This design was run with a modified .lib file in place of the original IHP SG13G2 PDK's. Gate delays, capacitances and power were changed (see the excerpt below), so these are not the results of the original IHP SG13G2. The PDK's .lef, .gds and wire RC files are unchanged.

File: config.mk
export PLATFORM = ihp-sg13g2
export DESIGN_NAME = mux4_rr_arbiter
export DESIGN_NICKNAME = d
export VERILOG_FILES = /design/src/rtl/mux4_rr_arbiter_pkg.sv /design/src/rtl/mux4_rr_arbiter_rr_pick4.sv /design/src/rtl/mux4_rr_arbiter.sv
export SDC_FILE = /design/constraint.sdc
export NUM_CORES = 1
export LEC_CHECK = 0
export BUFFER_PORTS_ARGS = -buffer_cell sg13g2_buf_2
export CAP_MARGIN = 0
export CORE_ASPECT_RATIO = 1.25
export CORE_MARGIN = 30
export CORE_UTILIZATION = 46
export CTS_BUF_LIST = sg13g2_buf_8 sg13g2_buf_16
export DETAILED_ROUTE_END_ITERATION = 8
export LIB_FILES = /design/modified/sg13g2_stdcell_typ_1p20V_25C.lib
export MAX_ROUTING_LAYER = Metal4
export PLACE_DENSITY = 0.77
export SETUP_SLACK_MARGIN = 0.5
export SYNTH_ARGS = -nofsm -noshare
export SYNTH_HDL_FRONTEND = slang
export SYNTH_SLANG_ARGS = --single-unit
File: constraint.sdc
create_clock -name clk -period 0.8 [get_ports clk]
set_input_delay 0.04 -clock clk [delete_from_list [all_inputs] [get_ports clk]]
set_output_delay 0.04 -clock clk [all_outputs]
set_load 0.03 [all_outputs]
File: src/rtl/mux4_rr_arbiter_pkg.sv
// ============================================================================
// Module      : mux_arb_pkg
// Description : Shared types and constants for the 4-way round-robin mux
//               arbiter: state encoding, requester index type, defaults.
// Revision    : 1.0 - initial release
// ============================================================================
`default_nettype none

package mux_arb_pkg;

    localparam int NUM_REQ      = 4;
    localparam int DEF_DATA_W   = 8;
    localparam int DEF_MAX_HOLD = 8;

    // Encoded requester index (0..NUM_REQ-1)
    typedef logic [1:0] idx_t;

    // Controller states
    typedef enum logic [0:0] {
        IDLE  = 1'b0,
        GRANT = 1'b1
    } arb_state_t;

    // Index to one-hot grant vector
    function automatic logic [NUM_REQ-1:0] idx_to_onehot(input idx_t i_idx);
        return 4'b0001 << i_idx;
    endfunction

endpackage

`default_nettype wire

File: src/rtl/mux4_rr_arbiter_rr_pick4.sv
// ============================================================================
// Module      : rr_pick4
// Description : Combinational 4-way round-robin picker. Returns the first
//               asserted request scanning from i_ptr upward (mod 4).
// Revision    : 1.0 - initial release
// ============================================================================
`default_nettype none

module rr_pick4
    import mux_arb_pkg::*;
(
    input  logic [NUM_REQ-1:0] i_req,
    input  idx_t               i_ptr,
    output idx_t               o_winner,
    output logic               o_any
);

    idx_t w_idx;

    // Scan from the farthest offset down so the nearest request to i_ptr wins
    always_comb begin
        o_winner = '0;
        o_any    = 1'b0;
        w_idx    = '0;
        for (int k = NUM_REQ - 1; k >= 0; k--) begin
            w_idx = i_ptr + idx_t'(k);
            if (i_req[w_idx]) begin
                o_winner = w_idx;
                o_any    = 1'b1;
            end
        end
    end

endmodule

`default_nettype wire

File: src/rtl/mux4_rr_arbiter.sv
// ============================================================================
// Module      : mux4_rr_arbiter
// Description : Round-robin arbiter sharing one 4:1 data mux between four
//               requesters. Drives one-hot grant and mux select, registers
//               the selected data onto dout with a valid flag.
//               Optional macro MUX_ARB_TIMEOUT_EN: pre-empts a grant once it
//               has lasted MAX_HOLD cycles while still requested.
// Revision    : 1.0 - initial release
// ============================================================================
`default_nettype none

module mux4_rr_arbiter
    import mux_arb_pkg::*;
#(
    parameter int DATA_W   = DEF_DATA_W,
    parameter int MAX_HOLD = DEF_MAX_HOLD
) (
    input  logic               clk,
    input  logic               rst,
    input  logic [NUM_REQ-1:0] req,
    input  logic [DATA_W-1:0]  din0,
    input  logic [DATA_W-1:0]  din1,
    input  logic [DATA_W-1:0]  din2,
    input  logic [DATA_W-1:0]  din3,
    output logic [NUM_REQ-1:0] gnt,
    output logic [1:0]         sel,
    output logic [DATA_W-1:0]  dout,
    output logic               dout_valid,
    output logic               busy
);

    localparam int HOLD_W = $clog2(MAX_HOLD + 1);

    // State registers
    arb_state_t          r_state;
    idx_t                r_ptr;
    logic [HOLD_W-1:0]   r_hold_cnt;
    logic [NUM_REQ-1:0]  r_gnt;
    idx_t                r_sel;
    logic [DATA_W-1:0]   r_dout;
    logic                r_dout_valid;

    // Next-state values
    arb_state_t          w_state_nxt;
    idx_t                w_ptr_nxt;
    logic [HOLD_W-1:0]   w_hold_nxt;
    logic [NUM_REQ-1:0]  w_gnt_nxt;
    idx_t                w_sel_nxt;
    logic [DATA_W-1:0]   w_dout_nxt;
    logic                w_dout_valid_nxt;

    // Arbitration and datapath helpers
    logic                w_sel_req;
    logic                w_timeout;
    logic                w_end;
    logic [NUM_REQ-1:0]  w_pick_req;
    idx_t                w_pick_ptr;
    idx_t                w_win;
    logic                w_any;
    logic [DATA_W-1:0]   w_din_sel;

    assign w_sel_req = req[r_sel];

`ifdef MUX_ARB_TIMEOUT_EN
    assign w_timeout = (r_state == GRANT) && w_sel_req
                       && (r_hold_cnt == HOLD_W'(MAX_HOLD));
`else
    assign w_timeout = 1'b0;
`endif

    // A grant ends on release, or on a forced timeout
    assign w_end = (r_state == GRANT) && (!w_sel_req || w_timeout);

    // One picker serves both idle arbitration and re-arbitration at release.
    // A pre-empted requester stays eligible; the pointer already makes it last.
    always_comb begin
        w_pick_req = req;
        w_pick_ptr = r_ptr;
        if (r_state == GRANT) begin
            w_pick_ptr = r_sel + idx_t'(1);
            if (!w_timeout) begin
                w_pick_req = req & ~idx_to_onehot(r_sel);
            end
        end
    end

    rr_pick4 u_pick (
        .i_req    (w_pick_req),
        .i_ptr    (w_pick_ptr),
        .o_winner (w_win),
        .o_any    (w_any)
    );

    // Shared 4:1 data mux driven by the current select
    always_comb begin
        w_din_sel = din0;
        case (r_sel)
            2'd0:    w_din_sel = din0;
            2'd1:    w_din_sel = din1;
            2'd2:    w_din_sel = din2;
            default: w_din_sel = din3;
        endcase
    end

    // Next-state and output logic for the IDLE/GRANT controller
    always_comb begin
        w_state_nxt      = r_state;
        w_ptr_nxt        = r_ptr;
        w_hold_nxt       = r_hold_cnt;
        w_gnt_nxt        = r_gnt;
        w_sel_nxt        = r_sel;
        w_dout_nxt       = r_dout;
        w_dout_valid_nxt = r_dout_valid;
        case (r_state)
            IDLE: begin
                w_dout_valid_nxt = 1'b0;
                if (w_any) begin
                    w_state_nxt = GRANT;
                    w_gnt_nxt   = idx_to_onehot(w_win);
                    w_sel_nxt   = w_win;
                    w_hold_nxt  = HOLD_W'(1);
                end
            end
            GRANT: begin
                if (w_end) begin
                    w_dout_valid_nxt = 1'b0;
                    w_ptr_nxt        = r_sel + idx_t'(1);
                    if (w_any) begin
                        w_gnt_nxt  = idx_to_onehot(w_win);
                        w_sel_nxt  = w_win;
                        w_hold_nxt = HOLD_W'(1);
                    end else begin
                        w_state_nxt = IDLE;
                        w_gnt_nxt   = '0;
                    end
                end else begin
                    w_dout_nxt       = w_din_sel;
                    w_dout_valid_nxt = 1'b1;
                    if (r_hold_cnt != HOLD_W'(MAX_HOLD)) begin
                        w_hold_nxt = r_hold_cnt + HOLD_W'(1);
                    end
                end
            end
            default: begin
                w_state_nxt = IDLE;
                w_gnt_nxt   = '0;
            end
        endcase
    end

    // State register with synchronous reset
    always_ff @(posedge clk) begin
        if (rst) begin
            r_state      <= IDLE;
            r_ptr        <= '0;
            r_hold_cnt   <= '0;
            r_gnt        <= '0;
            r_sel        <= '0;
            r_dout       <= '0;
            r_dout_valid <= 1'b0;
        end else begin
            r_state      <= w_state_nxt;
            r_ptr        <= w_ptr_nxt;
            r_hold_cnt   <= w_hold_nxt;
            r_gnt        <= w_gnt_nxt;
            r_sel        <= w_sel_nxt;
            r_dout       <= w_dout_nxt;
            r_dout_valid <= w_dout_valid_nxt;
        end
    end

    assign gnt        = r_gnt;
    assign sel        = r_sel;
    assign dout       = r_dout;
    assign dout_valid = r_dout_valid;
    assign busy       = (r_state == GRANT);

endmodule

`default_nettype wire
File: ihp-sg13g2_excerpts/config.mk
# Some lines of ihp-sg13g2/config.mk
# A value set with ?= is a default, which the design's own settings replace.
export DONT_USE_CELLS += \
sg13g2_lgcp_1 \
sg13g2_sighold \
sg13g2_slgcp_1 \
sg13g2_dfrbp_2
export IO_PLACER_V ?= Metal2
export IO_PLACER_H ?= Metal3
export CORE_MARGIN ?= 17.5
export PLACE_DENSITY ?= 0.65
export MIN_ROUTING_LAYER    ?= Metal2
export MAX_ROUTING_LAYER    ?= Metal5
File: ihp-sg13g2_excerpts/tech.lef
# Some lines of ihp-sg13g2/lef/sg13g2_tech.lef
LAYER Metal2
  TYPE ROUTING ;
  DIRECTION VERTICAL ;
  PITCH 0.48 ;
  WIDTH 0.20 ;
END Metal2
LAYER Metal3
  TYPE ROUTING ;
  DIRECTION HORIZONTAL ;
  PITCH 0.42 ;
  WIDTH 0.20 ;
END Metal3
LAYER Metal4
  TYPE ROUTING ;
  DIRECTION VERTICAL ;
  PITCH 0.48 ;
  WIDTH 0.20 ;
END Metal4
LAYER Metal5
  TYPE ROUTING ;
  DIRECTION HORIZONTAL ;
  PITCH 0.42 ;
  WIDTH 0.20 ;
END Metal5
# Some lines of ihp-sg13g2/lef/sg13g2_stdcell.lef
SITE CoreSite
  CLASS CORE ;
  SIZE 0.48 BY 3.78 ;
END CoreSite
File: ihp-sg13g2_excerpts/setRC.tcl
# Some lines of ihp-sg13g2/setRC.tcl
# kohm/um and pF/um, for estimates until the routed wires are extracted.
set_layer_rc -layer Metal2 -resistance 2.53519E-03 -capacitance 1.69121E-04
set_layer_rc -layer Metal3 -resistance 1.54329E-03 -capacitance 1.82832E-04
set_layer_rc -layer Metal4 -resistance 6.31424E-04 -capacitance 1.66454E-04
set_layer_rc -layer Metal5 -resistance 6.84051E-04 -capacitance 8.57431E-05
set_wire_rc -signal -resistance 2.07259E-03 -capacitance 1.73072E-04
set_wire_rc -clock -resistance 2.48603E-03 -capacitance 1.44812E-04
File: ihp-sg13g2_excerpts/modified/cells.lib
/* modified .lib (not the original values) */
/* Excerpt of the modified library that the flow read. It holds, for a selection of cell families,
   the type with the most total area after synthesis of the first run. It also covers part of the
   worst setup path after synthesis of the first run. Some of that path's arcs have their delay
   table, with only the index points near the path's slews and loads. Where several tables fit an
   arc's edges, the slowest sets its delay; tables that set no delay on this path are left out.
   Further tables are examples, with their first few index points only. Other cells, attributes and
   tables are omitted. */
/* /design/modified/sg13g2_stdcell_typ_1p20V_25C.lib (modified) */
library (sg13g2_stdcell_typ_1p20V_25C) {
  delay_model : table_lookup;
  capacitive_load_unit (1,pf);
  leakage_power_unit : "1pW";
  time_unit : "1ns";
  voltage_unit : "1V";
  nom_voltage : 1.2;
  power_lut_template (POWER_7x7ds1) {
    variable_1 : input_transition_time;
    variable_2 : total_output_net_capacitance;
  }
  lu_table_template (TIMING_DELAY_7x7ds1) {
    variable_1 : input_net_transition;
    variable_2 : total_output_net_capacitance;
  }
  power_lut_template (passive_POWER_7x1ds1) {
    variable_1 : input_transition_time;
  }
  cell (sg13g2_a21oi_1) {
    area : 9.072;
    cell_leakage_power : 111.043;
    pin (Y) {
      direction : "output";
      function : "!((A1*A2)+B1)";
      timing () {
        related_pin : "A1";
        timing_sense : negative_unate;
        timing_type : combinational;
        cell_rise (TIMING_DELAY_7x7ds1) {
          index_1 ("0.0186, 0.0966, 0.174");
          index_2 ("0.001, 0.0234");
          values ( \
            "0.0333062, 0.126879", \
            "0.0515799, 0.149925", \
            "0.061583, 0.169301" \
          );
        }
      }
    }
    pin (A1) {
      direction : "input";
      capacitance : 0.00271253;
    }
    pin (A2) {
      direction : "input";
      capacitance : 0.00274454;
    }
    pin (B1) {
      direction : "input";
      capacitance : 0.00259046;
    }
  }
  cell (sg13g2_and2_1) {
    area : 9.072;
    cell_leakage_power : 103.208;
    pin (X) {
      direction : "output";
      function : "(A*B)";
      timing () {
        related_pin : "B";
        timing_sense : positive_unate;
        timing_type : combinational;
        cell_fall (TIMING_DELAY_7x7ds1) {
          index_1 ("0.0186, 0.0966, 0.174");
          index_2 ("0.001, 0.0234");
          values ( \
            "0.0380958, 0.0731383", \
            "0.0603669, 0.0961105", \
            "0.0749344, 0.111514" \
          );
        }
      }
    }
    pin (A) {
      direction : "input";
      capacitance : 0.00284767;
    }
    pin (B) {
      direction : "input";
      capacitance : 0.00284045;
    }
  }
  cell (sg13g2_buf_2) {
    area : 9.072;
    cell_leakage_power : 179.73;
    pin (X) {
      direction : "output";
      function : "A";
    }
    pin (A) {
      direction : "input";
      capacitance : 0.0024883;
    }
  }
  cell (sg13g2_buf_4) {
    area : 14.5152;
    pin (X) {
      direction : "output";
      function : "A";
      timing () {
        related_pin : "A";
        timing_sense : positive_unate;
        timing_type : combinational;
        cell_fall (TIMING_DELAY_7x7ds1) {
          index_1 ("0.0186, 0.0966, 0.174");
          index_2 ("0.001, 0.0936");
          values ( \
            "0.0418379, 0.0848528", \
            "0.0668962, 0.110587", \
            "0.0834317, 0.12852" \
          );
        }
      }
    }
    pin (A) {
      direction : "input";
      capacitance : 0.00351704;
    }
  }
  cell (sg13g2_dfrbpq_1) {
    area : 48.9888;
    cell_leakage_power : 362.466;
    pin (Q) {
      direction : "output";
      function : "IQ";
      timing () {
        related_pin : "CLK";
        timing_sense : non_unate;
        timing_type : rising_edge;
        cell_rise (TIMING_DELAY_7x7ds1) {
          index_1 ("0.0186, 0.0966");
          index_2 ("0.039, 0.0648");
          values ( \
            "0.275467, 0.350212", \
            "0.315259, 0.389632" \
          );
        }
      }
    }
    pin (CLK) {
      direction : "input";
      capacitance : 0.00221574;
      internal_power () {
        rise_power (passive_POWER_7x1ds1) {
          index_1 ("0.0186, 0.0966");
          values ( \
            "0.0086165, 0.00831519" \
          );
        }
      }
    }
    pin (D) {
      direction : "input";
      capacitance : 0.0011357;
    }
    pin (RESET_B) {
      direction : "input";
      capacitance : 0.00406933;
    }
    ff (IQ,IQN) {
      clear : "RESET_B'";
      clocked_on : "CLK";
      next_state : "D";
    }
  }
  cell (sg13g2_inv_1) {
    area : 5.4432;
    cell_leakage_power : 59.223;
    pin (Y) {
      direction : "output";
      function : "!(A)";
      timing () {
        related_pin : "A";
        timing_sense : negative_unate;
        timing_type : combinational;
        cell_rise (TIMING_DELAY_7x7ds1) {
          index_1 ("0.0186, 0.0966");
          index_2 ("0.001, 0.0234");
          values ( \
            "0.0166574, 0.0687665", \
            "0.0322651, 0.103177" \
          );
        }
      }
    }
    pin (A) {
      direction : "input";
      capacitance : 0.00301082;
    }
  }
  cell (sg13g2_mux4_1) {
    area : 38.1024;
    cell_leakage_power : 497.523;
    pin (X) {
      direction : "output";
      function : "(A0*(!S0*!S1))+(A1*(S0*!S1))+(A2*(!S0*S1))+(A3*(S0*S1))";
      timing () {
        related_pin : "S0";
        timing_sense : negative_unate;
        timing_type : combinational;
        when : "(A2 * !A3 * S1)";
        cell_fall (TIMING_DELAY_7x7ds1) {
          index_1 ("0.174, 0.3294");
          index_2 ("0.001, 0.0234");
          values ( \
            "0.267476, 0.350612", \
            "0.305753, 0.388693" \
          );
        }
      }
      internal_power () {
        related_pin : "S1";
        rise_power (POWER_7x7ds1) {
          index_1 ("0.0186, 0.0966");
          index_2 ("0.001, 0.0234");
          values ( \
            "0.00721338, 0.0075036", \
            "0.00749797, 0.0078495" \
          );
        }
      }
    }
    pin (A0) {
      direction : "input";
      capacitance : 0.00225374;
    }
    pin (A1) {
      direction : "input";
      capacitance : 0.00223539;
    }
    pin (A2) {
      direction : "input";
      capacitance : 0.00225265;
    }
    pin (A3) {
      direction : "input";
      capacitance : 0.00230268;
    }
    pin (S0) {
      direction : "input";
      capacitance : 0.00668151;
    }
    pin (S1) {
      direction : "input";
      capacitance : 0.00406462;
    }
  }
  cell (sg13g2_nand2_1) {
    area : 7.2576;
    cell_leakage_power : 91.8075;
    pin (Y) {
      direction : "output";
      function : "!(A*B)";
      internal_power () {
        related_pin : "B";
        rise_power (POWER_7x7ds1) {
          index_1 ("0.0186, 0.0966, 0.174");
          index_2 ("0.001, 0.0234");
          values ( \
            "0.00214833, 0.00231082", \
            "0.00198032, 0.00216089", \
            "0.00210844, 0.00209298" \
          );
        }
      }
    }
    pin (A) {
      direction : "input";
      capacitance : 0.00279935;
    }
    pin (B) {
      direction : "input";
      capacitance : 0.00288878;
    }
  }
  cell (sg13g2_nand2b_1) {
    area : 9.072;
    pin (Y) {
      direction : "output";
      function : "!(!A_N*B)";
      timing () {
        related_pin : "A_N";
        timing_sense : positive_unate;
        timing_type : combinational;
        cell_fall (TIMING_DELAY_7x7ds1) {
          index_1 ("0.0186, 0.0966");
          index_2 ("0.001, 0.0234");
          values ( \
            "0.0444817, 0.112667", \
            "0.0673493, 0.135956" \
          );
        }
      }
    }
    pin (A_N) {
      direction : "input";
      capacitance : 0.00217491;
    }
    pin (B) {
      direction : "input";
      capacitance : 0.00293461;
    }
  }
  cell (sg13g2_nor2_1) {
    area : 7.2576;
    cell_leakage_power : 63.0219;
    pin (Y) {
      direction : "output";
      function : "!(A+B)";
      timing () {
        related_pin : "A";
        timing_sense : negative_unate;
        timing_type : combinational;
        cell_rise (TIMING_DELAY_7x7ds1) {
          index_1 ("0.0186, 0.0966");
          index_2 ("0.001, 0.0234");
          values ( \
            "0.029783, 0.122771", \
            "0.0465835, 0.144868" \
          );
        }
      }
    }
    pin (A) {
      direction : "input";
      capacitance : 0.00255417;
    }
    pin (B) {
      direction : "input";
      capacitance : 0.00245201;
    }
  }
  cell (sg13g2_o21ai_1) {
    area : 9.072;
    cell_leakage_power : 116.509;
    pin (Y) {
      direction : "output";
      function : "!((A1+A2)*B1)";
      timing () {
        related_pin : "A1";
        timing_sense : negative_unate;
        timing_type : combinational;
        cell_rise (TIMING_DELAY_7x7ds1) {
          index_1 ("0.0186, 0.0966");
          index_2 ("0.001, 0.0234, 0.039");
          values ( \
            "0.0655047, 0.219154, 0.324364", \
            "0.0934413, 0.250911, 0.356399" \
          );
        }
      }
    }
    pin (A1) {
      direction : "input";
      capacitance : 0.00300068;
    }
    pin (A2) {
      direction : "input";
      capacitance : 0.00297313;
    }
    pin (B1) {
      direction : "input";
      capacitance : 0.00285657;
    }
  }
  cell (sg13g2_or2_1) {
    area : 9.072;
    cell_leakage_power : 96.5118;
    pin (X) {
      direction : "output";
      function : "(A+B)";
      timing () {
        related_pin : "A";
        timing_sense : positive_unate;
        timing_type : combinational;
        cell_rise (TIMING_DELAY_7x7ds1) {
          index_1 ("0.0186, 0.0966");
          index_2 ("0.001, 0.0234");
          values ( \
            "0.038893, 0.0844153", \
            "0.064536, 0.110419" \
          );
        }
      }
    }
    pin (A) {
      direction : "input";
      capacitance : 0.00199969;
    }
    pin (B) {
      direction : "input";
      capacitance : 0.00186067;
    }
  }
  cell (sg13g2_tiehi) {
    area : 7.2576;
    cell_leakage_power : 59.8081;
    pin (L_HI) {
      direction : "output";
      function : "1";
    }
  }
  cell (sg13g2_xor2_1) {
    area : 14.5152;
    cell_leakage_power : 134.916;
    pin (X) {
      direction : "output";
      function : "(A^B)";
      timing () {
        related_pin : "A";
        timing_sense : non_unate;
        timing_type : combinational;
        cell_rise (TIMING_DELAY_7x7ds1) {
          index_1 ("0.0186, 0.0966");
          index_2 ("0.001, 0.0234");
          values ( \
            "0.0440446, 0.143", \
            "0.0655047, 0.167825" \
          );
        }
      }
    }
    pin (A) {
      direction : "input";
      capacitance : 0.00436641;
    }
    pin (B) {
      direction : "input";
      capacitance : 0.00390306;
    }
  }
}
Results with the modified .lib:
Use of the excerpt's cells after synthesis of the first run:

Cells by type
* dfrbpq_1: number 18, area of all instances 881.8 um^2
* mux4_1: number 9, area of all instances 342.9 um^2
* nand2_1: number 24, area of all instances 174.2 um^2
* a21oi_1: number 18, area of all instances 163.3 um^2
* o21ai_1: number 9, area of all instances 81.6 um^2
* nand2b_1: number 8, area of all instances 72.6 um^2
* nor2_1: number 9, area of all instances 65.3 um^2
* and2_1: number 7, area of all instances 63.5 um^2
* buf_2: number 4, area of all instances 36.3 um^2
* inv_1: number 5, area of all instances 27.2 um^2
* or2_1: number 2, area of all instances 18.1 um^2
* buf_4: number 1, area of all instances 14.5 um^2
* xor2_1: number 1, area of all instances 14.5 um^2
* tiehi: number 1, area of all instances 7.3 um^2
* other types (12): number 37, area of all instances 420.7 um^2
* all cells: number 153, area of all instances 2383.9 um^2

Slew, load and delay along the worst setup path after synthesis of the first run:

Ideal clock, no wire load.

* path type: register -> register
* launch clock arrival: 0.0000 ns

Arcs
* dfrbpq_1: pins CLK -> Q, edge in and out rise -> rise, input transition 0.0000 ns, output load 0.0510 pF, arc delay 0.3006 ns
* mux4_1: pins S0 -> X, edge in and out rise -> fall, input transition 0.2221 ns, output load 0.0077 pF, arc delay 0.3042 ns
* and2_1: pins B -> X, edge in and out fall -> fall, input transition 0.0573 ns, output load 0.0034 pF, arc delay 0.0529 ns
* buf_4: pins A -> X, edge in and out fall -> fall, input transition 0.0144 ns, output load 0.0269 pF, arc delay 0.0525 ns
* a21o_1: pins B1 -> X, edge in and out fall -> fall, input transition 0.0235 ns, output load 0.0105 pF, arc delay 0.0848 ns
* nand2b_1: pins A_N -> Y, edge in and out fall -> fall, input transition 0.0349 ns, output load 0.0027 pF, arc delay 0.0546 ns
* a21oi_1: pins A1 -> Y, edge in and out fall -> rise, input transition 0.0285 ns, output load 0.0011 pF, arc delay 0.0362 ns

* arrival time: 0.8858 ns
* data required time: 0.6760 ns
* slack: -0.2098 ns

Results with the modified .lib:
==> impl_metrics.json, run 1 <==
{
  "numCtsBuffers": 5,
  "drv_fanout": 0,
  "path_buf_inv": 0,
  "pin_count": 54,
  "critical_path.slowest_cell": "mux4_1",
  "cp_cell_sequence": "mux4_1 > nand2b_2 > nand2_1 > nor4_2 > nand2b_1 > a21o_1",
  "dr.pass1.iters": 4,
  "final_core_util_pct": 80.77,
  "grt_max_degree": 9,
  "cp_max_fo": 7,
  "avgSynthCellArea_um2": 15.58,
  "yosys.area_share.simple_pct": 23.44,
  "grt_pass1_vias": 1575,
  "dp.final_hpwl_um": 5524,
  "routed_wl_um": 8279,
  "clkPwrFrac_pct": 19.0,
  "nets": 318,
  "leakage_nw": 105.3,
  "arrival_ns": 0.97,
  "comb_power_share_pct": 47.3,
  "synth_comb_area_leader": "simple AND/OR/NAND/NOR gates",
  "layout_setup_ws_ns": -0.1963,
  "cpPeakStageDelay_ns": 0.32,
  "row_count": 21,
  "p_seq_share_pct": 33.7,
  "fmax_mhz": 1004,
  "syn_inst": 153,
  "gr-total-overflow": 0,
  "criticalPathCategory": "flip-flop to flip-flop",
  "fill_cells": 176,
  "multi_input_area_um2": 1544,
  "ys_seq_area_share_pct": 36.99,
  "drt_iter0_drc": 132,
  "clk_pin_slew_worst_paths_ns": 0.02,
  "n_antenna_cell": 0,
  "cts.sinks": 18,
  "num_tap_cells": 0,
  "p_per_area_nw_per_um2": 889.1,
  "synth.area.mux_share_pct": 17.43,
  "die_w_um": 124.4,
  "drive_gt1_share_pct": 43.21,
  "hold_violations": 0,
  "drtAntennaViolNets": 0,
  "register_area_um2": 910.8,
  "area_growth_pct": 71.69,
  "finalSetupViolations": 18,
  "cts_tree": "done",
  "placedCellCount": 260,
  "root_buffer": "buf_8",
  "cap_violations": 0,
  "cts_hold_buf": 0,
  "holdCritPathClass": "primary input to flip-flop",
  "max_slew_margin_pct": 94.03,
  "slew_violations": 0,
  "worst_pin_slew_ns": 0.1497,
  "synth_top_area_share_pct": 36.99,
  "antenna_found_initial": 0,
  "net-switching-power_mw": 1.088,
  "synthXorXnorAreaFrac_pct": 0.6089,
  "fin_hold_ws_ns": 0.08491,
  "intPower_mw": 2.551,
  "vias": 1698,
  "cts.htree.levels": 2,
  "clk_latency_ns": 0.09,
  "die_height_um": 140.5,
  "post-route-period-util_pct": 124.5,
  "worst_ir_drop_vdd_mv": 22.34,
  "start_util_pct": 47.05,
  "synthTopCellsByArea": "dfrbpq_1, mux4_1, nand2_1",
  "synth_warnings": 1,
  "fin_crit_ns": 0.9963,
  "synth_compound_area_share_pct": 17.34,
  "setup.worst_path.end_class": "flip-flop",
  "grt_first_pass_wirelength_um": 11100,
  "status": "finished, violations left",
  "numPortBuffers": 53,
  "fin_cells": 280,
  "skew_ns": 0.002159,
  "switching_share_pct": 29.90,
  "synth_seq_cells": 18,
  "violations": "negative setup slack",
  "synth_cell_types": 26,
  "die-area_um2": 17480,
  "required_ns": 0.77,
  "gp_congestion": 0.7140,
  "cp_top_family": "multiplexers",
  "cts_buffer_depth": 2,
  "coreArea_um2": 5068,
  "critPathLaunchType": "flip-flop",
  "grt_use_total_pct": 7.932,
  "synth_top_cell_by_area": "dfrbpq_1",
  "route.detailed.drc": 0,
  "vias_per_cell": 6.064,
  "wl_per_cell_um": 29.57,
  "rsz0062_at_grt": "true",
  "syn_area_um2": 2384
}
[Yosys cell counts]
master and count:
nand2_1 24, a21oi_1 18, dfrbpq_1 18, mux4_1 9, nor2_1 9, o21ai_1 9, nand2b_1 8, a22oi_1 7
and2_1 7, nand3_1 6, a21o_1 5, inv_1 5, nor2b_1 5, buf_2 4, mux2_1 4, a221oi_1 2
buf_1 2, nor3_1 2, or2_1 2, and3_1 1, buf_4 1, nand2_2 1, nand3b_1 1, nor4_1 1
tiehi 1, xor2_1 1
[sequential cells by signal (all words and copies together), names as in the netlist]
name	flops
sel	2
busy	1
dout	8
gnt	4
dout_valid	1
r_ptr	2
[per-stage QoR]
stage	total power [mW]	setup TNS, ns	setup WS [ns]	area [um2]
floorplan	1.953	-0.9702	-0.1230	2537
global placement	2.339	-2.014	-0.1480	3268
detailed placement	2.358	-2.008	-0.1412	3268
CTS	3.422	-1.359	-0.1322	3937
global route	3.784	-2.787	-0.2206	4093
finish	3.639	-2.154	-0.1963	4093
[per-layer routing]
| layer | vias to the layer above | global-route usage (%) | wire (um) |
|---|---|---|---|
| Metal5 | - | - | 0 |
| Metal1 | 807 | - | - |
| Metal3 | 82 | 8.511 | 3507 |
| Metal4 | 0 | 0 | 378 |
| Metal2 | 809 | 15.10 | 4393 |
[cell usage in the layout, fill, tap and decap left out]
cell	Yosys	routed
nand2b_2	0	1
and3_1	1	1
o21ai_1	9	9
nor4_2	0	1
nand2_1	24	14
or2_1	2	2
buf_2	4	41
dfrbpq_1	18	2
a21oi_2	0	10
nand3b_1	1	1
mux2_1	4	4
nand2_2	1	11
and2_2	0	3
a221oi_1	2	2
buf_4	1	3
and2_1	7	4
dfrbpq_2	0	16
nor2_1	9	5
nor2b_1	5	5
mux4_1	9	9
nor2_2	0	4
a22oi_1	7	7
tiehi	1	18
nor3_2	0	2
a21o_1	5	5
buf_16	0	3
inv_1	5	7
a21oi_1	18	8
buf_1	2	42
xor2_1	1	1
buf_8	0	26
nand2b_1	8	7
nand3_1	6	6
[timing repair]
action | 4_1_cts | 5_1_grt
resized for setup | 80 | 17
pin swaps | 17 | 5
setup buffers | 10 | 3
gates cloned | 0 | 0
setup endpoints to repair | 34 | 34
hold endpoints to repair | 0 | 0
[power by group through the flow]
| stage | registers, mW | clock network [mW] | logic (mW) |
|---|---|---|---|
| 6_report | 1.23 | 0.691 | 1.72 |
| 5_1_grt | 1.24 | 0.730 | 1.82 |
| 4_1_cts | 1.21 | 0.684 | 1.53 |
| 3_5_place_dp | 1.18 | 0 | 1.18 |
| 3_3_place_gp | 1.18 | 0 | 1.16 |
| 2_1_floorplan | 1.27 | 0 | 0.678 |
[cell type report]
cell class                 instances  share of cell area [%]
clock inverter                     2                  0.2660
tie                               18                   3.191
inverter                           5                  0.6649
clock buffer                       5                   2.881
multi-input combinational        122                   37.72
sequential                        18                   22.25
timing repair buffer             110                   33.02
[logic make-up (layout without fill, tap and decap cells)]
logic type	after synthesis	in the layout
compound gates	41	41
xor+xnor	1	1
buf+inv	12	122
flops	18	18
mux	13	13
other cells	1	18
simple gates	67	67
[final timing paths]
kind	from	end	slack, ns	cells past startpoint
setup reg to reg	sel[0]	gnt[0]	-0.20	6
hold reg to reg	dout[3]	dout[3]	0.28	2
setup / recovery	sel[0]	gnt[0]	-0.20	6
hold / removal	rst	dout[6]	0.08	2
(Power assumes the default switching activity.)
==> inputs of run 2 (changes only) <==
CORE_UTILIZATION = 45   (was 46)
PLACE_DENSITY = 0.76   (was 0.77)
Results with the modified .lib:
==> run 2 against run 1 <==
  * The run still ends with negative setup slack unresolved
  * Final cell count decreased by 0.36%
  * Combinational power about the same
  * Utilization is 1.5 points lower
  * Sequential power about the same
  * Critical endpoint is now gnt[2]
  * Highest routed layer unchanged
  * Sequential share of layout area grew 0.099 points
  * Via count decreased by 5.1%
  * Critical path depth up 1
==> impl_metrics.json, run 2 (synthesized netlist as in run 1, its figures left out) <==
{
  "wl_metal4_um": 539,
  "criticalPathCategory": "flip-flop to flip-flop",
  "cp_max_fo": 4,
  "critPathLaunchType": "flip-flop",
  "clk_pin_slew_worst_paths_ns": 0.02,
  "wl_per_cell_um": 28.20,
  "comb_power_share_pct": 47.2,
  "postPlaceCellArea_um2": 3264,
  "finalSetupViolations": 17,
  "start_util_pct": 46.35,
  "drtAntennaViolNets": 0,
  "rsz0062_at_grt": "true",
  "slew_violations": 0,
  "fin_crit_ns": 0.9931,
  "cts.htree.levels": 2,
  "design_area_um2": 4075,
  "numCtsBuffers": 5,
  "grt_use_total_pct": 8.153,
  "layout_common_cells": "buf_2, buf_1, buf_8, nand2_2, tiehi",
  "drv_fanout": 0,
  "gr-total-overflow": 0,
  "die-area_um2": 17690,
  "skew_ns": 0.001558,
  "cap_violations": 0,
  "drive_gt1_share_pct": 49.10,
  "pin_count": 54,
  "coreArea_um2": 5144,
  "fmax_mhz": 1007,
  "critPathLaunch": "r_ptr[0]",
  "arrival_ns": 0.94,
  "layout_setup_ws_ns": -0.1931,
  "final_core_util_pct": 79.22,
  "worst_ir_drop_vdd_mv": 13.01,
  "antenna_found_initial": 0,
  "leakage_nw": 107.7,
  "hold_start": "rst",
  "grt_first_pass_wirelength_um": 11220,
  "p_seq_share_pct": 33.7,
  "vias_per_cell": 5.774,
  "holdCritPathClass": "primary input to flip-flop",
  "cts_buffer_depth": 2,
  "dp.final_hpwl_um": 5569,
  "required_ns": 0.74,
  "route.detailed.drc": 0,
  "hold_violations": 0,
  "final_common_cell": "buf_2",
  "register_area_um2": 910.8,
  "vias": 1611,
  "die_w_um": 125.1,
  "power_mw": 3.598,
  "multi_input_area_um2": 1568,
  "max_slew_margin_pct": 94.44,
  "post-route-period-util_pct": 124.1,
  "intPower_mw": 2.519,
  "clk_latency_ns": 0.09,
  "metal3_length_um": 3219,
  "numPortBuffers": 53,
  "n_antenna_cell": 0,
  "r2r_start": "r_ptr[0]",
  "pre_cts_slack_ns": -0.1769,
  "gp_congestion": 0.7339,
  "drt_iter0_drc": 127,
  "grt_max_degree": 9,
  "clkPwrFrac_pct": 19.1,
  "cts_tree": "done",
  "nets": 316,
  "fill_cells": 202,
  "largest_reg_flops": 8,
  "row_count": 21,
  "metal2_length_um": 4110,
  "status": "finished, violations left",
  "setup.worst_path.end_class": "flip-flop",
  "worst_pin_slew_ns": 0.1393,
  "grt_pass1_vias": 1578,
  "area_growth_pct": 70.93,
  "num_tap_cells": 0,
  "dr.pass1.iters": 4,
  "die_height_um": 141.4,
  "switching_share_pct": 29.97,
  "routed_wl_um": 7868,
  "violations": "negative setup slack",
  "root_buffer": "buf_8",
  "p_per_area_nw_per_um2": 882.9,
  "cts_hold_buf": 0,
  "cts.sinks": 18,
  "net-switching-power_mw": 1.078
}
[run 2: final timing paths]
path	end	cells after the start	slack, ns
hold reg to reg	dout[7]	2	0.28
hold / removal	dout_valid	3	0.10
setup reg to reg	gnt[2]	7	-0.19
setup / recovery	gnt[2]	7	-0.19
[run 2: critical path, cell delays in order, from the launching register on]
cell,delay [ns]
dfrbpq_2,0.19
mux2_2,0.20
a221oi_1,0.11
nand2b_1,0.06
a22oi_1,0.06
buf_2,0.07
nand2_2,0.04
o21ai_1,0.11
[run 2: metal layers]
layer / GRT usage, % / vias up / part of all wire (%)
Metal1: - / 806 / -
Metal2: 15.61 / 718 / 52
Metal3: 8.517 / 87 / 41
Metal4: 0.2120 / 0 / 6.9
Metal5: - / - / 0
[run 2: area by class of cell]
type | instances | area share (%)
Multi-Input combinational cell | 122 | 38.47
Tie cell | 18 | 3.206
Sequential cell | 18 | 22.35
Clock inverter | 3 | 0.4007
Timing Repair Buffer | 108 | 32.01
Clock buffer | 5 | 2.894
Inverter | 5 | 0.6679
[run 2: repair_timing]
action,CTS,global route
setup endpoints to repair,34,34
pin swaps,18,21
setup buffers,7,4
gates resized for setup,83,29
[run 2: stage by stage]
step	TNS [ns]	instances	hold WS (ns)
floorplan	-0.9702	170	0.08753
global placement	-2.070	260	0.1897
detailed placement	-2.219	260	0.1965
CTS	-1.391	275	0.09376
global route	-2.444	279	0.1043
finish	-1.869	279	0.1038
[run 2: power by group through the flow]
stage	Combinational [mW]	Clock (mW)	Sequential, mW
3_3_place_gp	1.16	0	1.18
2_1_floorplan	0.678	0	1.27
3_5_place_dp	1.18	0	1.18
6_report	1.70	0.688	1.21
5_1_grt	1.80	0.737	1.22
4_1_cts	1.52	0.697	1.21
==> inputs of run 3 (changes only) <==
GPL_ROUTABILITY_DRIVEN = 0   (was not set)
clock period = 0.9 ns   (was 0.8 ns; I/O delays follow)
Results with the modified .lib:
==> run 3 against run 2 <==
  * The flow still finishes with violations (negative setup slack)
  * Count of clock-buffer cells in the layout unchanged
  * Design area fell by 4.9%
  * Clock skew hardly changed
  * Die area unchanged
  * Sequential share of layout area is 1.1 points higher
  * Combinational power is 16% lower
  * Register-to-register slack better by 0.14 ns
  * Global-route usage fell by 0.65 points
  * Clock power down 12%
  * Setup slack improved by 0.14 ns
  * Critical path depth fell by 1
  * Non-clock buffer count decreased by 18
  * Critical path type unchanged
  * Critical endpoint unchanged
  * Largest cell class unchanged
==> impl_metrics.json, run 3 (synthesized netlist as in run 1, its figures left out) <==
{
  "die_height_um": 141.4,
  "numCtsBuffers": 5,
  "antenna_found_initial": 0,
  "busiest_layer": "Metal2",
  "dp.final_hpwl_um": 5308,
  "max_slew_margin_pct": 94.21,
  "wl_per_cell_um": 28.69,
  "fill_cells": 216,
  "fin_hold_ws_ns": 0.07551,
  "grt_max_degree": 9,
  "nets": 298,
  "multi_input_area_um2": 1520,
  "criticalPathCategory": "flip-flop to flip-flop",
  "slew_violations": 0,
  "cts.sinks": 18,
  "dr.pass1.iters": 4,
  "fin_setup_tns_ns": -0.2161,
  "required_ns": 0.86,
  "finalSetupViolations": 6,
  "final_common_cell": "buf_2",
  "n_antenna_cell": 0,
  "routed_wl_um": 7459,
  "pre_cts_slack_ns": -0.05266,
  "layout_setup_ws_ns": -0.05296,
  "die_w_um": 125.1,
  "cp_cell_sequence": "mux2_1 > a22oi_1 > and2_2 > a21o_1 > nand3_1 > o21ai_1",
  "register_area_um2": 909.0,
  "area_growth_pct": 62.56,
  "cap_violations": 0,
  "drive_gt1_share_pct": 45.38,
  "grtUsagemetal4_pct": 0.2120,
  "use_metal2_pct": 14.50,
  "status": "finished, violations left",
  "rsz0062_at_grt": "true",
  "power_mw": 3.101,
  "vias_per_cell": 5.831,
  "die-area_um2": 17690,
  "clk_pin_slew_worst_paths_ns": 0.02,
  "skew_ns": 0.001398,
  "drt_iter0_drc": 152,
  "metal3_usage_pct": 7.715,
  "grt_use_total_pct": 7.498,
  "num_tap_cells": 0,
  "grt_pass1_vias": 1424,
  "worst_pin_slew_ns": 0.1452,
  "post-route-period-util_pct": 105.9,
  "cts.htree.levels": 2,
  "critPathLaunchType": "flip-flop",
  "start_util_pct": 46.35,
  "path_buf_inv": 0,
  "pin_count": 54,
  "violations": "negative setup slack",
  "p_per_area_nw_per_um2": 800.2,
  "cpPeakStageDelay_ns": 0.22,
  "worst_ir_drop_vdd_mv": 11.45,
  "largest_reg_flops": 8,
  "arrival_ns": 0.91,
  "cp_max_fo": 6,
  "route.detailed.drc": 0,
  "cts_buffer_depth": 2,
  "holdCritPathClass": "primary input to flip-flop",
  "fin_cells": 260,
  "leakage_nw": 117.3,
  "placedCellCount": 238,
  "drv_fanout": 0,
  "cts_hold_buf": 0,
  "root_buffer": "buf_8",
  "layout_common_cells": "buf_2, buf_8, buf_1, tiehi, dfrbpq_2",
  "gr-total-overflow": 0,
  "setup.worst_path.end_class": "flip-flop",
  "grt_first_pass_wirelength_um": 10160,
  "fin_crit_ns": 0.9530,
  "vias": 1516,
  "drtAntennaViolNets": 0,
  "numPortBuffers": 53,
  "cts_tree": "done",
  "fmax_mhz": 1049,
  "cp_top_family": "compound AO/OA/AOI/OAI gates",
  "hold_violations": 0,
  "row_count": 21,
  "coreArea_um2": 5144,
  "critical_path.slowest_cell": "dfrbpq_2",
  "clk_latency_ns": 0.09
}
run 3: cell count changes in the layout (fill, tap and decap cells not counted), moves of 2 or more:
cell / previous run / this run
buf_1: 33 / 21
buf_2: 49 / 46
buf_4: 4 / 2
buf_8: 25 / 23
nand2_1: 5 / 14
nand2_2: 20 / 11
run 3: final timing paths:
path	startpoint	endpoint	slack, ns	depth (start not counted)
min reg2reg	dout[1]	dout[1]	0.28	2
max reg2reg	sel[0]	gnt[2]	-0.05	6
min	rst	dout[1]	0.08	2
max	sel[0]	gnt[2]	-0.05	6
run 3: cell type report:
cell class	instances	share of cell area, %
multi-input combinational	122	39.23
inverter	5	0.7022
tie	18	3.371
clock inverter	2	0.2809
sequential	18	23.46
timing repair buffer	90	29.92
clock buffer	5	3.043
run 3: layer usage:
layer   up-vias  wire, um
Metal2      696      4174
Metal4        0       258
Metal1      767         -
Metal5        -         0
Metal3       53      3026
run 3: stage by stage:
| stage | util, % | area (um2) |
|---|---|---|
| after floorplan | - | 2537 |
| after global placement | 60.18 | 3095 |
| after detailed placement | 60.18 | 3095 |
| after CTS | 71.99 | 3703 |
| after global routing | 75.34 | 3876 |
| final | 75.34 | 3876 |
run 3: power by group:
part	internal, mW	switching (mW)	total, mW
clock network	0.397	0.205	0.603
logic	0.797	0.622	1.42
registers	0.996	0.0827	1.08
total	2.19	0.911	3.10
run 3: repair_timing:
item                       in CTS  in global routing
pin swaps                      13                  5
setup endpoints to repair      33                 33
gates resized for setup        74                 19
setup buffers                   9                  6
